--- config.mk ---
export PLATFORM = ihp-sg13g2
export DESIGN_NAME = reg_file_sb
export DESIGN_NICKNAME = d
export VERILOG_FILES = /design/src/rtl/reg_file_pkg.sv /design/src/rtl/reg_file_scoreboard.sv /design/src/rtl/reg_file_sb.sv
export SDC_FILE = /design/constraint.sdc
export NUM_CORES = 1
export LEC_CHECK = 0
export BUFFER_PORTS_ARGS = -buffer_cell sg13g2_buf_1
export CORE_MARGIN = 20
export CORE_UTILIZATION = 33
export DETAILED_ROUTE_END_ITERATION = 12
export PLACE_DENSITY = 0.55
export SETUP_SLACK_MARGIN = 0.1
export SYNTH_ARGS = -nofsm -noshare
export SYNTH_HDL_FRONTEND = slang
export SYNTH_SLANG_ARGS = --single-unit
--- constraint.sdc ---
create_clock -name clk -period 0.8 [get_ports clk]
set_input_delay 0.16 -clock clk [delete_from_list [all_inputs] [get_ports clk]]
set_output_delay 0.16 -clock clk [all_outputs]
set_load 0.1 [all_outputs]
--- src/rtl/reg_file_pkg.sv ---
// reg_file_pkg
//   Shared definitions for the parametrised register file and its scoreboard.
//   - RF_MAX_REGS     : largest supported register count
//   - reg_idx_t       : register-index type wide enough for RF_MAX_REGS entries
//   - rf_reset_val    : reset contents of register idx, (2 << idx) truncated to width
//   - rf_idx_in_range : true when an index names an existing register
package reg_file_pkg;

    localparam int RF_MAX_REGS = 32;
    localparam int RF_IDX_W    = $clog2(RF_MAX_REGS);

    typedef logic [RF_IDX_W-1:0] reg_idx_t;

    function automatic logic [63:0] rf_reset_val(input int unsigned idx,
                                                 input int unsigned width);
        logic [63:0] val;
        val = 64'd2 << idx;
        if (width < 64) begin
            val = val & ((64'd1 << width) - 64'd1);
        end
        return val;
    endfunction

    // Compared at 32 bits so that NUM_REGS == RF_MAX_REGS does not wrap.
    function automatic logic rf_idx_in_range(input reg_idx_t    idx,
                                             input int unsigned num_regs);
        return 32'(idx) < num_regs;
    endfunction

endpackage

--- src/rtl/reg_file_scoreboard.sv ---
// reg_file_scoreboard
//   Per-register pending tracker used by issue logic to spot read-after-write
//   hazards on registers whose producing op is still in flight.
//   Ports:
//     clk, rst_n            clock, asynchronous active-low reset
//     rd_addr_a/b           read addresses whose hazard status is reported
//     wr_en, wr_addr        register write (retires the op on wr_addr)
//     issue_en, issue_addr  new op issued with destination issue_addr
//     hazard_a/b            read address pending and not satisfied this cycle
//     pending               registered pending bit per register
//     issue_err             registered one-cycle pulse for a rejected issue
module reg_file_scoreboard
    import reg_file_pkg::*;
#(
    parameter int NUM_REGS = 4,
    parameter int BYPASS   = 1,
    parameter int AW       = $clog2(NUM_REGS)
) (
    input  logic                clk,
    input  logic                rst_n,
    input  logic [AW-1:0]       rd_addr_a,
    input  logic [AW-1:0]       rd_addr_b,
    input  logic                wr_en,
    input  logic [AW-1:0]       wr_addr,
    input  logic                issue_en,
    input  logic [AW-1:0]       issue_addr,
    output logic                hazard_a,
    output logic                hazard_b,
    output logic [NUM_REGS-1:0] pending,
    output logic                issue_err
);

    logic [NUM_REGS-1:0] pending_q;
    logic [NUM_REGS-1:0] pending_d;
    logic                issue_err_q;
    logic                issue_err_d;

    logic [NUM_REGS-1:0] wr_hit;
    logic                issue_in_range;
    logic                issue_busy;
    logic                issue_ok;
    reg_idx_t            issue_idx;

    // One-hot of the register being written; out-of-range writes hit nothing.
    always_comb begin
        wr_hit = '0;
        for (int i = 0; i < NUM_REGS; i++) begin
            wr_hit[i] = wr_en && (wr_addr == AW'(i));
        end
    end

    // An issue is accepted when the destination exists and is either idle or
    // being retired by a write in this same cycle.
    always_comb begin
        issue_idx      = reg_idx_t'(issue_addr);
        issue_in_range = rf_idx_in_range(issue_idx, NUM_REGS);
        issue_busy     = 1'b0;
        for (int i = 0; i < NUM_REGS; i++) begin
            if (issue_addr == AW'(i)) begin
                issue_busy = pending_q[i] && !wr_hit[i];
            end
        end
        issue_ok = issue_en && issue_in_range && !issue_busy;
    end

    // Clear on write first, then set on accepted issue so set wins a tie.
    always_comb begin
        pending_d = pending_q & ~wr_hit;
        for (int i = 0; i < NUM_REGS; i++) begin
            if (issue_ok && (issue_addr == AW'(i))) begin
                pending_d[i] = 1'b1;
            end
        end
        issue_err_d = issue_en && !issue_ok;
    end

    always_ff @(posedge clk or negedge rst_n) begin
        if (!rst_n) begin
            pending_q   <= '0;
            issue_err_q <= 1'b0;
        end else begin
            pending_q   <= pending_d;
            issue_err_q <= issue_err_d;
        end
    end

    // Hazard looks only at registered pending state and the current write,
    // never at issue_en, so it cannot loop back through issue logic.
    always_comb begin
        hazard_a = 1'b0;
        hazard_b = 1'b0;
        for (int i = 0; i < NUM_REGS; i++) begin
            if (rd_addr_a == AW'(i)) begin
                hazard_a = pending_q[i] && !((BYPASS != 0) && wr_hit[i]);
            end
            if (rd_addr_b == AW'(i)) begin
                hazard_b = pending_q[i] && !((BYPASS != 0) && wr_hit[i]);
            end
        end
    end

    assign pending   = pending_q;
    assign issue_err = issue_err_q;

endmodule

--- src/rtl/reg_file_sb.sv ---
// reg_file_sb
//   Parametrised general-purpose register file with two combinational read
//   ports, one binary-addressed write port, optional write-to-read bypass and
//   a pending scoreboard for read-after-write hazard detection.
//   Ports:
//     clk, rst_n            clock, asynchronous active-low reset
//     rd_addr_a/b           read addresses; rd_data_a/b combinational data
//     wr_en, wr_addr,
//     wr_data               write port, registered at the rising edge
//     issue_en, issue_addr  destination of a newly issued op
//     hazard_a/b            read address has an unresolved in-flight writer
//     pending               scoreboard bit per register
//     issue_err             one-cycle pulse after a rejected issue
module reg_file_sb
    import reg_file_pkg::*;
#(
    parameter int WIDTH    = 8,
    parameter int NUM_REGS = 4,
    parameter int BYPASS   = 1,
    parameter int AW       = $clog2(NUM_REGS)
) (
    input  logic                clk,
    input  logic                rst_n,
    input  logic [AW-1:0]       rd_addr_a,
    output logic [WIDTH-1:0]    rd_data_a,
    input  logic [AW-1:0]       rd_addr_b,
    output logic [WIDTH-1:0]    rd_data_b,
    input  logic                wr_en,
    input  logic [AW-1:0]       wr_addr,
    input  logic [WIDTH-1:0]    wr_data,
    input  logic                issue_en,
    input  logic [AW-1:0]       issue_addr,
    output logic                hazard_a,
    output logic                hazard_b,
    output logic [NUM_REGS-1:0] pending,
    output logic                issue_err
);

    logic [WIDTH-1:0] regs_q [NUM_REGS];
    logic [WIDTH-1:0] regs_d [NUM_REGS];

    logic             wr_in_range;
    logic [WIDTH-1:0] rd_raw_a;
    logic [WIDTH-1:0] rd_raw_b;

    // Write decode; an address past NUM_REGS matches no entry and is dropped.
    always_comb begin
        regs_d      = regs_q;
        wr_in_range = 1'b0;
        for (int i = 0; i < NUM_REGS; i++) begin
            if (wr_addr == AW'(i)) begin
                wr_in_range = 1'b1;
                if (wr_en) begin
                    regs_d[i] = wr_data;
                end
            end
        end
    end

    always_ff @(posedge clk or negedge rst_n) begin
        if (!rst_n) begin
            for (int i = 0; i < NUM_REGS; i++) begin
                regs_q[i] <= WIDTH'(rf_reset_val(i, WIDTH));
            end
        end else begin
            for (int i = 0; i < NUM_REGS; i++) begin
                regs_q[i] <= regs_d[i];
            end
        end
    end

    // Read muxes built as compare loops so unused address codes read as 0.
    always_comb begin
        rd_raw_a = '0;
        rd_raw_b = '0;
        for (int i = 0; i < NUM_REGS; i++) begin
            if (rd_addr_a == AW'(i)) begin
                rd_raw_a = regs_q[i];
            end
            if (rd_addr_b == AW'(i)) begin
                rd_raw_b = regs_q[i];
            end
        end
    end

    // Forward the in-flight write to a same-address read on either port.
    always_comb begin
        rd_data_a = rd_raw_a;
        rd_data_b = rd_raw_b;
        if ((BYPASS != 0) && wr_en && wr_in_range) begin
            if (wr_addr == rd_addr_a) begin
                rd_data_a = wr_data;
            end
            if (wr_addr == rd_addr_b) begin
                rd_data_b = wr_data;
            end
        end
    end

    reg_file_scoreboard #(
        .NUM_REGS (NUM_REGS),
        .BYPASS   (BYPASS),
        .AW       (AW)
    ) u_scoreboard (
        .clk        (clk),
        .rst_n      (rst_n),
        .rd_addr_a  (rd_addr_a),
        .rd_addr_b  (rd_addr_b),
        .wr_en      (wr_en),
        .wr_addr    (wr_addr),
        .issue_en   (issue_en),
        .issue_addr (issue_addr),
        .hazard_a   (hazard_a),
        .hazard_b   (hazard_b),
        .pending    (pending),
        .issue_err  (issue_err)
    );

endmodule

==> results.json, run 1 <==
{
  "grt_util_all_layers_pct": 5.349,
  "regToRegStartpoint": "u_scoreboard.pending[2]",
  "crit_path_max_incr_delay_ns": 0.21,
  "tns_ns": -4.468,
  "critPathLaunch": "u_scoreboard.pending[1]",
  "final_util_pct": 49.86,
  "p_leak_nw": 421.0,
  "worst_slack_ns": -0.2773,
  "io_buffers": 42,
  "fillCellCount": 623,
  "grt_pass1_vias": 1835,
  "post_drt_wl_per_cell_um": 30.68,
  "relSlewSlack_pct": 91.70,
  "worst_path_max_delay_cell": "dfrbpq_2",
  "drive_above_1_share_pct": 42.75,
  "maxCapViolCount": 0,
  "cp.required_ns": 0.64,
  "vias": 1607,
  "row_count": 28,
  "drc": 0,
  "r2r-end": "u_scoreboard.issue_err",
  "die_y_um": 148.7,
  "metal2_length_um": 4082,
  "rsz0062_at_grt": "true",
  "drv_fanout": 0,
  "violations": "setup timing",
  "vdd_ir_drop_max_v": 0.01225,
  "critPathLaunchType": "flip-flop",
  "area_growth_pct": 46.95,
  "crit_path_max_fanout": 3,
  "synth_ff_type": "dfrbpq_1",
  "synthCells": 153,
  "tritoncts": "done",
  "gr-total-overflow": 0,
  "yosysTopAreaCellShare_pct": 46.53,
  "status": "finished with violations",
  "period_minus_slack_ns": 1.077,
  "critical_path_depth": 4,
  "die_w_um": 148.7,
  "syn_nets": 173,
  "gp_congestion": 0.5130,
  "clock_sinks": 37,
  "ys_ff_latch": 37,
  "clockRootBuffer": "buf_4",
  "coreArea_um2": 11480,
  "setup_violations": 19,
  "grt_start_max_net_pins": 9,
  "wl_metal4_um": 19,
  "dp_hpwl_um": 6184,
  "final_nets": 285,
  "yosys_warnings": 1,
  "synthTopCellsByArea": "dfrbpq_1 (47%), mux2_1 (21%), mux4_1 (18%)",
  "arrival_ns": 0.92,
  "skew_ns": 0.006650,
  "drtPass1Iterations": 4,
  "cp-endpoint": "hazard_a",
  "cts_hold_buf": 0,
  "diodes": 0,
  "worst_pin_slew_ns": 0.2080,
  "postSynthAreaPerCell_um2": 25.46,
  "hold_path_class": "input pin to flip-flop",
  "cts.htree.levels": 3,
  "dieArea_um2": 22100,
  "syn-cell-area_um2": 3896,
  "grt_pass1_wl_um": 12700,
  "criticalPathCategory": "flip-flop to output pin",
  "clockBufferDepth": 2,
  "antenna_found_initial": 0,
  "cts_made_buffers": 9,
  "path_clk_slew_ns": 0.05,
  "pin_count": 43,
  "ant_nets": 0,
  "max_clock_freq_mhz": 928.2,
  "r2r_cells": 5,
  "crit_chain": "or2_1, nand4_1, o21ai_1, buf_8",
  "num_tap_cells": 0,
  "dr_wl_metal3_um": 4150,
  "wirelength_um": 8253,
  "r2r_setup_slack_ns": 0.04,
  "critPathCaptureType": "output pin",
  "clk_latency_ns": 0.23,
  "multi_input_area_um2": 1901,
  "yosysTopAreaCell": "dfrbpq_1",
  "finalMaxSlewViolations": 0,
  "viasPerCell": 5.974,
  "crit_buf_inv": 1,
  "hold_viol": 0,
  "start_util_pct": 33.93,
  "yosysSeqAreaShare_pct": 46.53,
  "detail_route.iter0.violations": 68,
  "power_density_nw_per_um2": 1173,
  "post-route-period-util_pct": 134.7,
  "regArea_um2": 1845,
  "crit_family": "flip-flops",
  "synth.distinct_cells": 21
}
==> where the power goes <==
group          switching [W]  internal [W]  total (W)
Sequential          0.000162       0.00292    0.00308
Clock               0.000458      0.000465   0.000924
Combinational        0.00134       0.00137    0.00271
==> flip-flops by register name, summed over array words and instances, names as in the netlist <==
name / flops
u_scoreboard.pending: 4
regs_q: 32
u_scoreboard.issue_err: 1
==> per-layer routing <==
layer	vias to the layer above	share of wire [%]	GRT usage [%]
Metal3	4	50	9.518
Metal1	852	-	-
Metal4	0	0.23	0
Metal2	751	49	12.16
Metal5	-	0	0
==> kinds of logic (layout without fill, tap and decap cells) <==
logic type                after synthesis  in the layout  synth area share [%]
muxes                                  63             63                 38.57
DFF                                    37             37                 46.53
and+or+nand+nor                        22             22                 4.984
buffers and inverters                  15            131                 5.636
AOI/OAI and AO/OA                      12             12                 2.795
xor gates and xnor gates                4              4                 1.490
==> synthesized netlist by cell type, types with 2 or more instances <==
cell type  count
mux2_1        45
dfrbpq_1      37
mux4_1        18
o21ai_1       10
inv_1          6
nand2_1        6
buf_8          4
nand3_1        4
xnor2_1        4
nand2b_1       3
a21oi_1        2
buf_2          2
buf_4          2
nor2_1         2
nor2_2         2
==> metrics by stage <==
| step | std cells | setup slack, ns | cell area (um2) | hold WS [ns] | power [W] |
|---|---|---|---|---|---|
| final | 269 | -0.2773 | 5724 | 0.1021 | 0.006714 |
| after global routing | 269 | -0.3406 | 5724 | 0.09342 | 0.006929 |
| after CTS | 265 | -0.2851 | 5545 | 0.09442 | 0.006606 |
| after detailed placement | 246 | -0.3026 | 4950 | 0.3223 | 0.005382 |
| after global placement | 246 | -0.3022 | 4950 | 0.3193 | 0.005370 |
| after floorplan | 153 | -0.6391 | 3992 | 0.2321 | 0.004566 |
==> worst reg2reg max path: stages, from the launching register on <==
cell and delay (ns):
dfrbpq_2 0.19, buf_1 0.08, buf_8 0.08, nand2_2 0.05, mux4_1 0.19, nor2b_1 0.05
==> area by class of cell <==
| type | count | area share (%) |
|---|---|---|
| Inverter | 6 | 0.6973 |
| Timing Repair Buffer | 110 | 30.90 |
| Clock buffer | 12 | 2.662 |
| Sequential cell | 37 | 32.23 |
| Multi-Input combinational cell | 101 | 33.22 |
| Clock inverter | 3 | 0.2853 |
==> worst min-delay path by stage <==
stage	depth (start not counted)	endpoint	slack (ns)	startpoint
after floorplan	1	regs_q[18]	0.23	wr_data[2]
after global placement	1	regs_q[19]	0.32	regs_q[19]
after detailed placement	1	regs_q[28]	0.32	regs_q[28]
after CTS	2	u_scoreboard.issue_err	0.09	issue_en
after global routing	2	u_scoreboard.pending[0]	0.09	issue_addr[0]
final	2	u_scoreboard.issue_err	0.10	issue_en
==> placed cells by master, fill, tap and decap left out, drive strengths merged <==
| cell type | count |
|---|---|
| mux2 | 45 |
| a21oi | 2 |
| nand4 | 1 |
| and2 | 1 |
| buf | 122 |
| o21ai | 10 |
| dfrbpq | 37 |
| nand3 | 4 |
| nand2 | 6 |
| mux4 | 18 |
| nor2 | 4 |
| nand2b | 3 |
| inv | 9 |
| nand3b | 1 |
| or2 | 1 |
| xnor2 | 4 |
| nor2b | 1 |
==> what timing repair did <==
item / 4_1_cts / 5_1_grt
endpoints found under the setup margin: 47 / 43
hold endpoints to repair: 0 / 0
gates resized for setup: 51 / 21
setup buffers: 4 / 4
pin swaps: 4 / 5
Power figures use the tool's default switching activity.
==> inputs of run 2 (changes only) <==
- CORE_ASPECT_RATIO: default -> 0.6
- RECOVER_POWER: default -> 100
==> results.json, run 2 (synthesized netlist as in run 1, its figures left out) <==
{
  "top_register": "regs_q",
  "num_tap_cells": 0,
  "worstHoldPathCells": 2,
  "arrival_ns": 0.90,
  "cts_hold_buf": 0,
  "crit_path_max_incr_delay_ns": 0.15,
  "total_power_w": 0.007340,
  "r2r_cells": 5,
  "crit_buf_inv": 5,
  "worst_path_max_delay_cell": "buf_8",
  "max_clock_freq_mhz": 940.8,
  "row_count": 21,
  "setup_violations": 44,
  "coreArea_um2": 11090,
  "wirelength_um": 9309,
  "die_w_um": 180.3,
  "largest_reg_flops": 32,
  "start_util_pct": 35.13,
  "clockRootBuffer": "buf_8",
  "vias": 1700,
  "clockBufferDepth": 2,
  "place_area_um2": 5039,
  "crit_path_frequent_cell": "o21ai_1",
  "tritoncts": "done",
  "crit_path_max_fanout": 3,
  "drtPass1Iterations": 3,
  "critPathLaunchType": "input pin",
  "drive_above_1_share_pct": 40.79,
  "path_clk_slew_ns": 0.03,
  "vdd_ir_drop_max_v": 0.01513,
  "final_util_pct": 54.57,
  "drc": 0,
  "critical_path_depth": 8,
  "finalMaxSlewViolations": 0,
  "violations": "setup timing",
  "ant_nets": 0,
  "status": "finished with violations",
  "dp_hpwl_um": 6632,
  "critPathCaptureType": "output pin",
  "area_growth_pct": 55.33,
  "post_drt_wl_per_cell_um": 33.61,
  "hold-worst-slack_ns": 0.1658,
  "dieArea_um2": 22380,
  "detail_route.iter0.violations": 87,
  "final_nets": 292,
  "r2r-end": "u_scoreboard.issue_err",
  "grt_start_max_net_pins": 9,
  "grt_util_all_layers_pct": 5.544,
  "rsz0062_at_grt": "true",
  "clock_sinks": 37,
  "fillCellCount": 584,
  "cts.htree.levels": 3,
  "antenna_found_initial": 0,
  "crit_family": "buffers and inverters",
  "criticalPathCategory": "input pin to output pin",
  "hold_path_class": "input pin to flip-flop",
  "clk_latency_ns": 0.17,
  "maxCapViolCount": 0,
  "skew_ns": 0.00004489,
  "drv_fanout": 0,
  "final_cell_mix": "buf_1 (55), buf_8 (39), mux2_1 (29), dfrbpq_1 (29), mux4_1 (18)",
  "fin_cells": 277,
  "viasPerCell": 6.137,
  "grt_pass1_wl_um": 13570,
  "gr-total-overflow": 0,
  "die_y_um": 124.2,
  "cp.required_ns": 0.64,
  "r2r_setup_slack_ns": -0.07,
  "placedCellCount": 248,
  "post-route-period-util_pct": 132.9,
  "cp-endpoint": "hazard_a",
  "worst_pin_slew_ns": 0.2337,
  "cts_made_buffers": 9,
  "gp_congestion": 0.5123,
  "power_density_nw_per_um2": 1213,
  "io_buffers": 42,
  "diodes": 0,
  "critPathLaunch": "wr_addr[1]",
  "crit_chain": "buf_16, xnor2_1, buf_1, buf_2, inv_1, o21ai_1, o21ai_1, buf_8",
  "hold_viol": 0,
  "finish.instance_area_um2": 6051,
  "grt_pass1_vias": 1866,
  "pin_count": 43,
  "p_leak_nw": 383.7,
  "final_common_cell": "buf_1",
  "regToRegStartpoint": "u_scoreboard.pending[0]",
  "worst_slack_ns": -0.2629,
  "relSlewSlack_pct": 90.68,
  "period_minus_slack_ns": 1.063
}
==> run 2: cell types whose count changed in the layout (fill, tap and decap cells not counted), moves of 4 or more <==
cell      change
buf_4        -14
buf_8        +13
dfrbpq_1     +10
dfrbpq_2     -10
buf_1         +5
buf_16        +4
==> run 2: worst min path at each step <==
stage | end | start | slack, ns
floorplan | regs_q[18] | wr_data[2] | 0.23
global placement | regs_q[20] | regs_q[20] | 0.32
detailed placement | regs_q[13] | regs_q[13] | 0.33
CTS | u_scoreboard.issue_err | issue_en | 0.16
global route | u_scoreboard.pending[0] | issue_addr[0] | 0.17
finish | u_scoreboard.pending[0] | issue_addr[0] | 0.17
==> run 2: per-stage QoR <==
stage,TNS (ns),worst slack [ns]
after global placement,-11.31,-0.3091
final,-5.243,-0.2629
after CTS,-3.962,-0.2361
after detailed placement,-11.13,-0.3068
after global routing,-6.833,-0.3210
after floorplan,-3.399,-0.6391
==> run 2: cell type report <==
class                   count  area [um2]  share of cell area [%]
clock buffers              13       241.3                   3.988
multi-input cells         101        1927                   31.84
inverters                   6       38.10                  0.6297
flip-flops and latches     37        1827                   30.19
repair buffers            117        2001                   33.07
clock inverters             3       16.33                  0.2699
==> run 2: worst reg2reg max path, stage delays in order (launching register included) <==
cell      delay, ns
dfrbpq_1       0.21
buf_2          0.10
buf_8          0.08
o21ai_1        0.06
mux4_1         0.21
nor2b_2        0.07
==> run 2: metal layers <==
| layer | part of all wire [%] | wire length, um | global-route usage, % | vias to the layer above |
|---|---|---|---|---|
| Metal4 | 0.34 | 32 | 0 | 0 |
| Metal1 | - | - | - | 873 |
| Metal3 | 50 | 4687 | 10.40 | 12 |
| Metal2 | 49 | 4589 | 11.90 | 815 |
| Metal5 | 0 | 0 | 0 | - |
==> run 2: timing repair <==
item | CTS | global route
setup endpoints to repair | 57 | 57
resized for setup | 60 | 23
pin swaps | 8 | 9
setup buffers | 5 | 8
==> run 2: report_power, final <==
part	internal, W	switching, W
combinational	0.00145	0.00139
sequential	0.00291	0.000164
clock	0.000893	0.000535
total	0.00525	0.00209
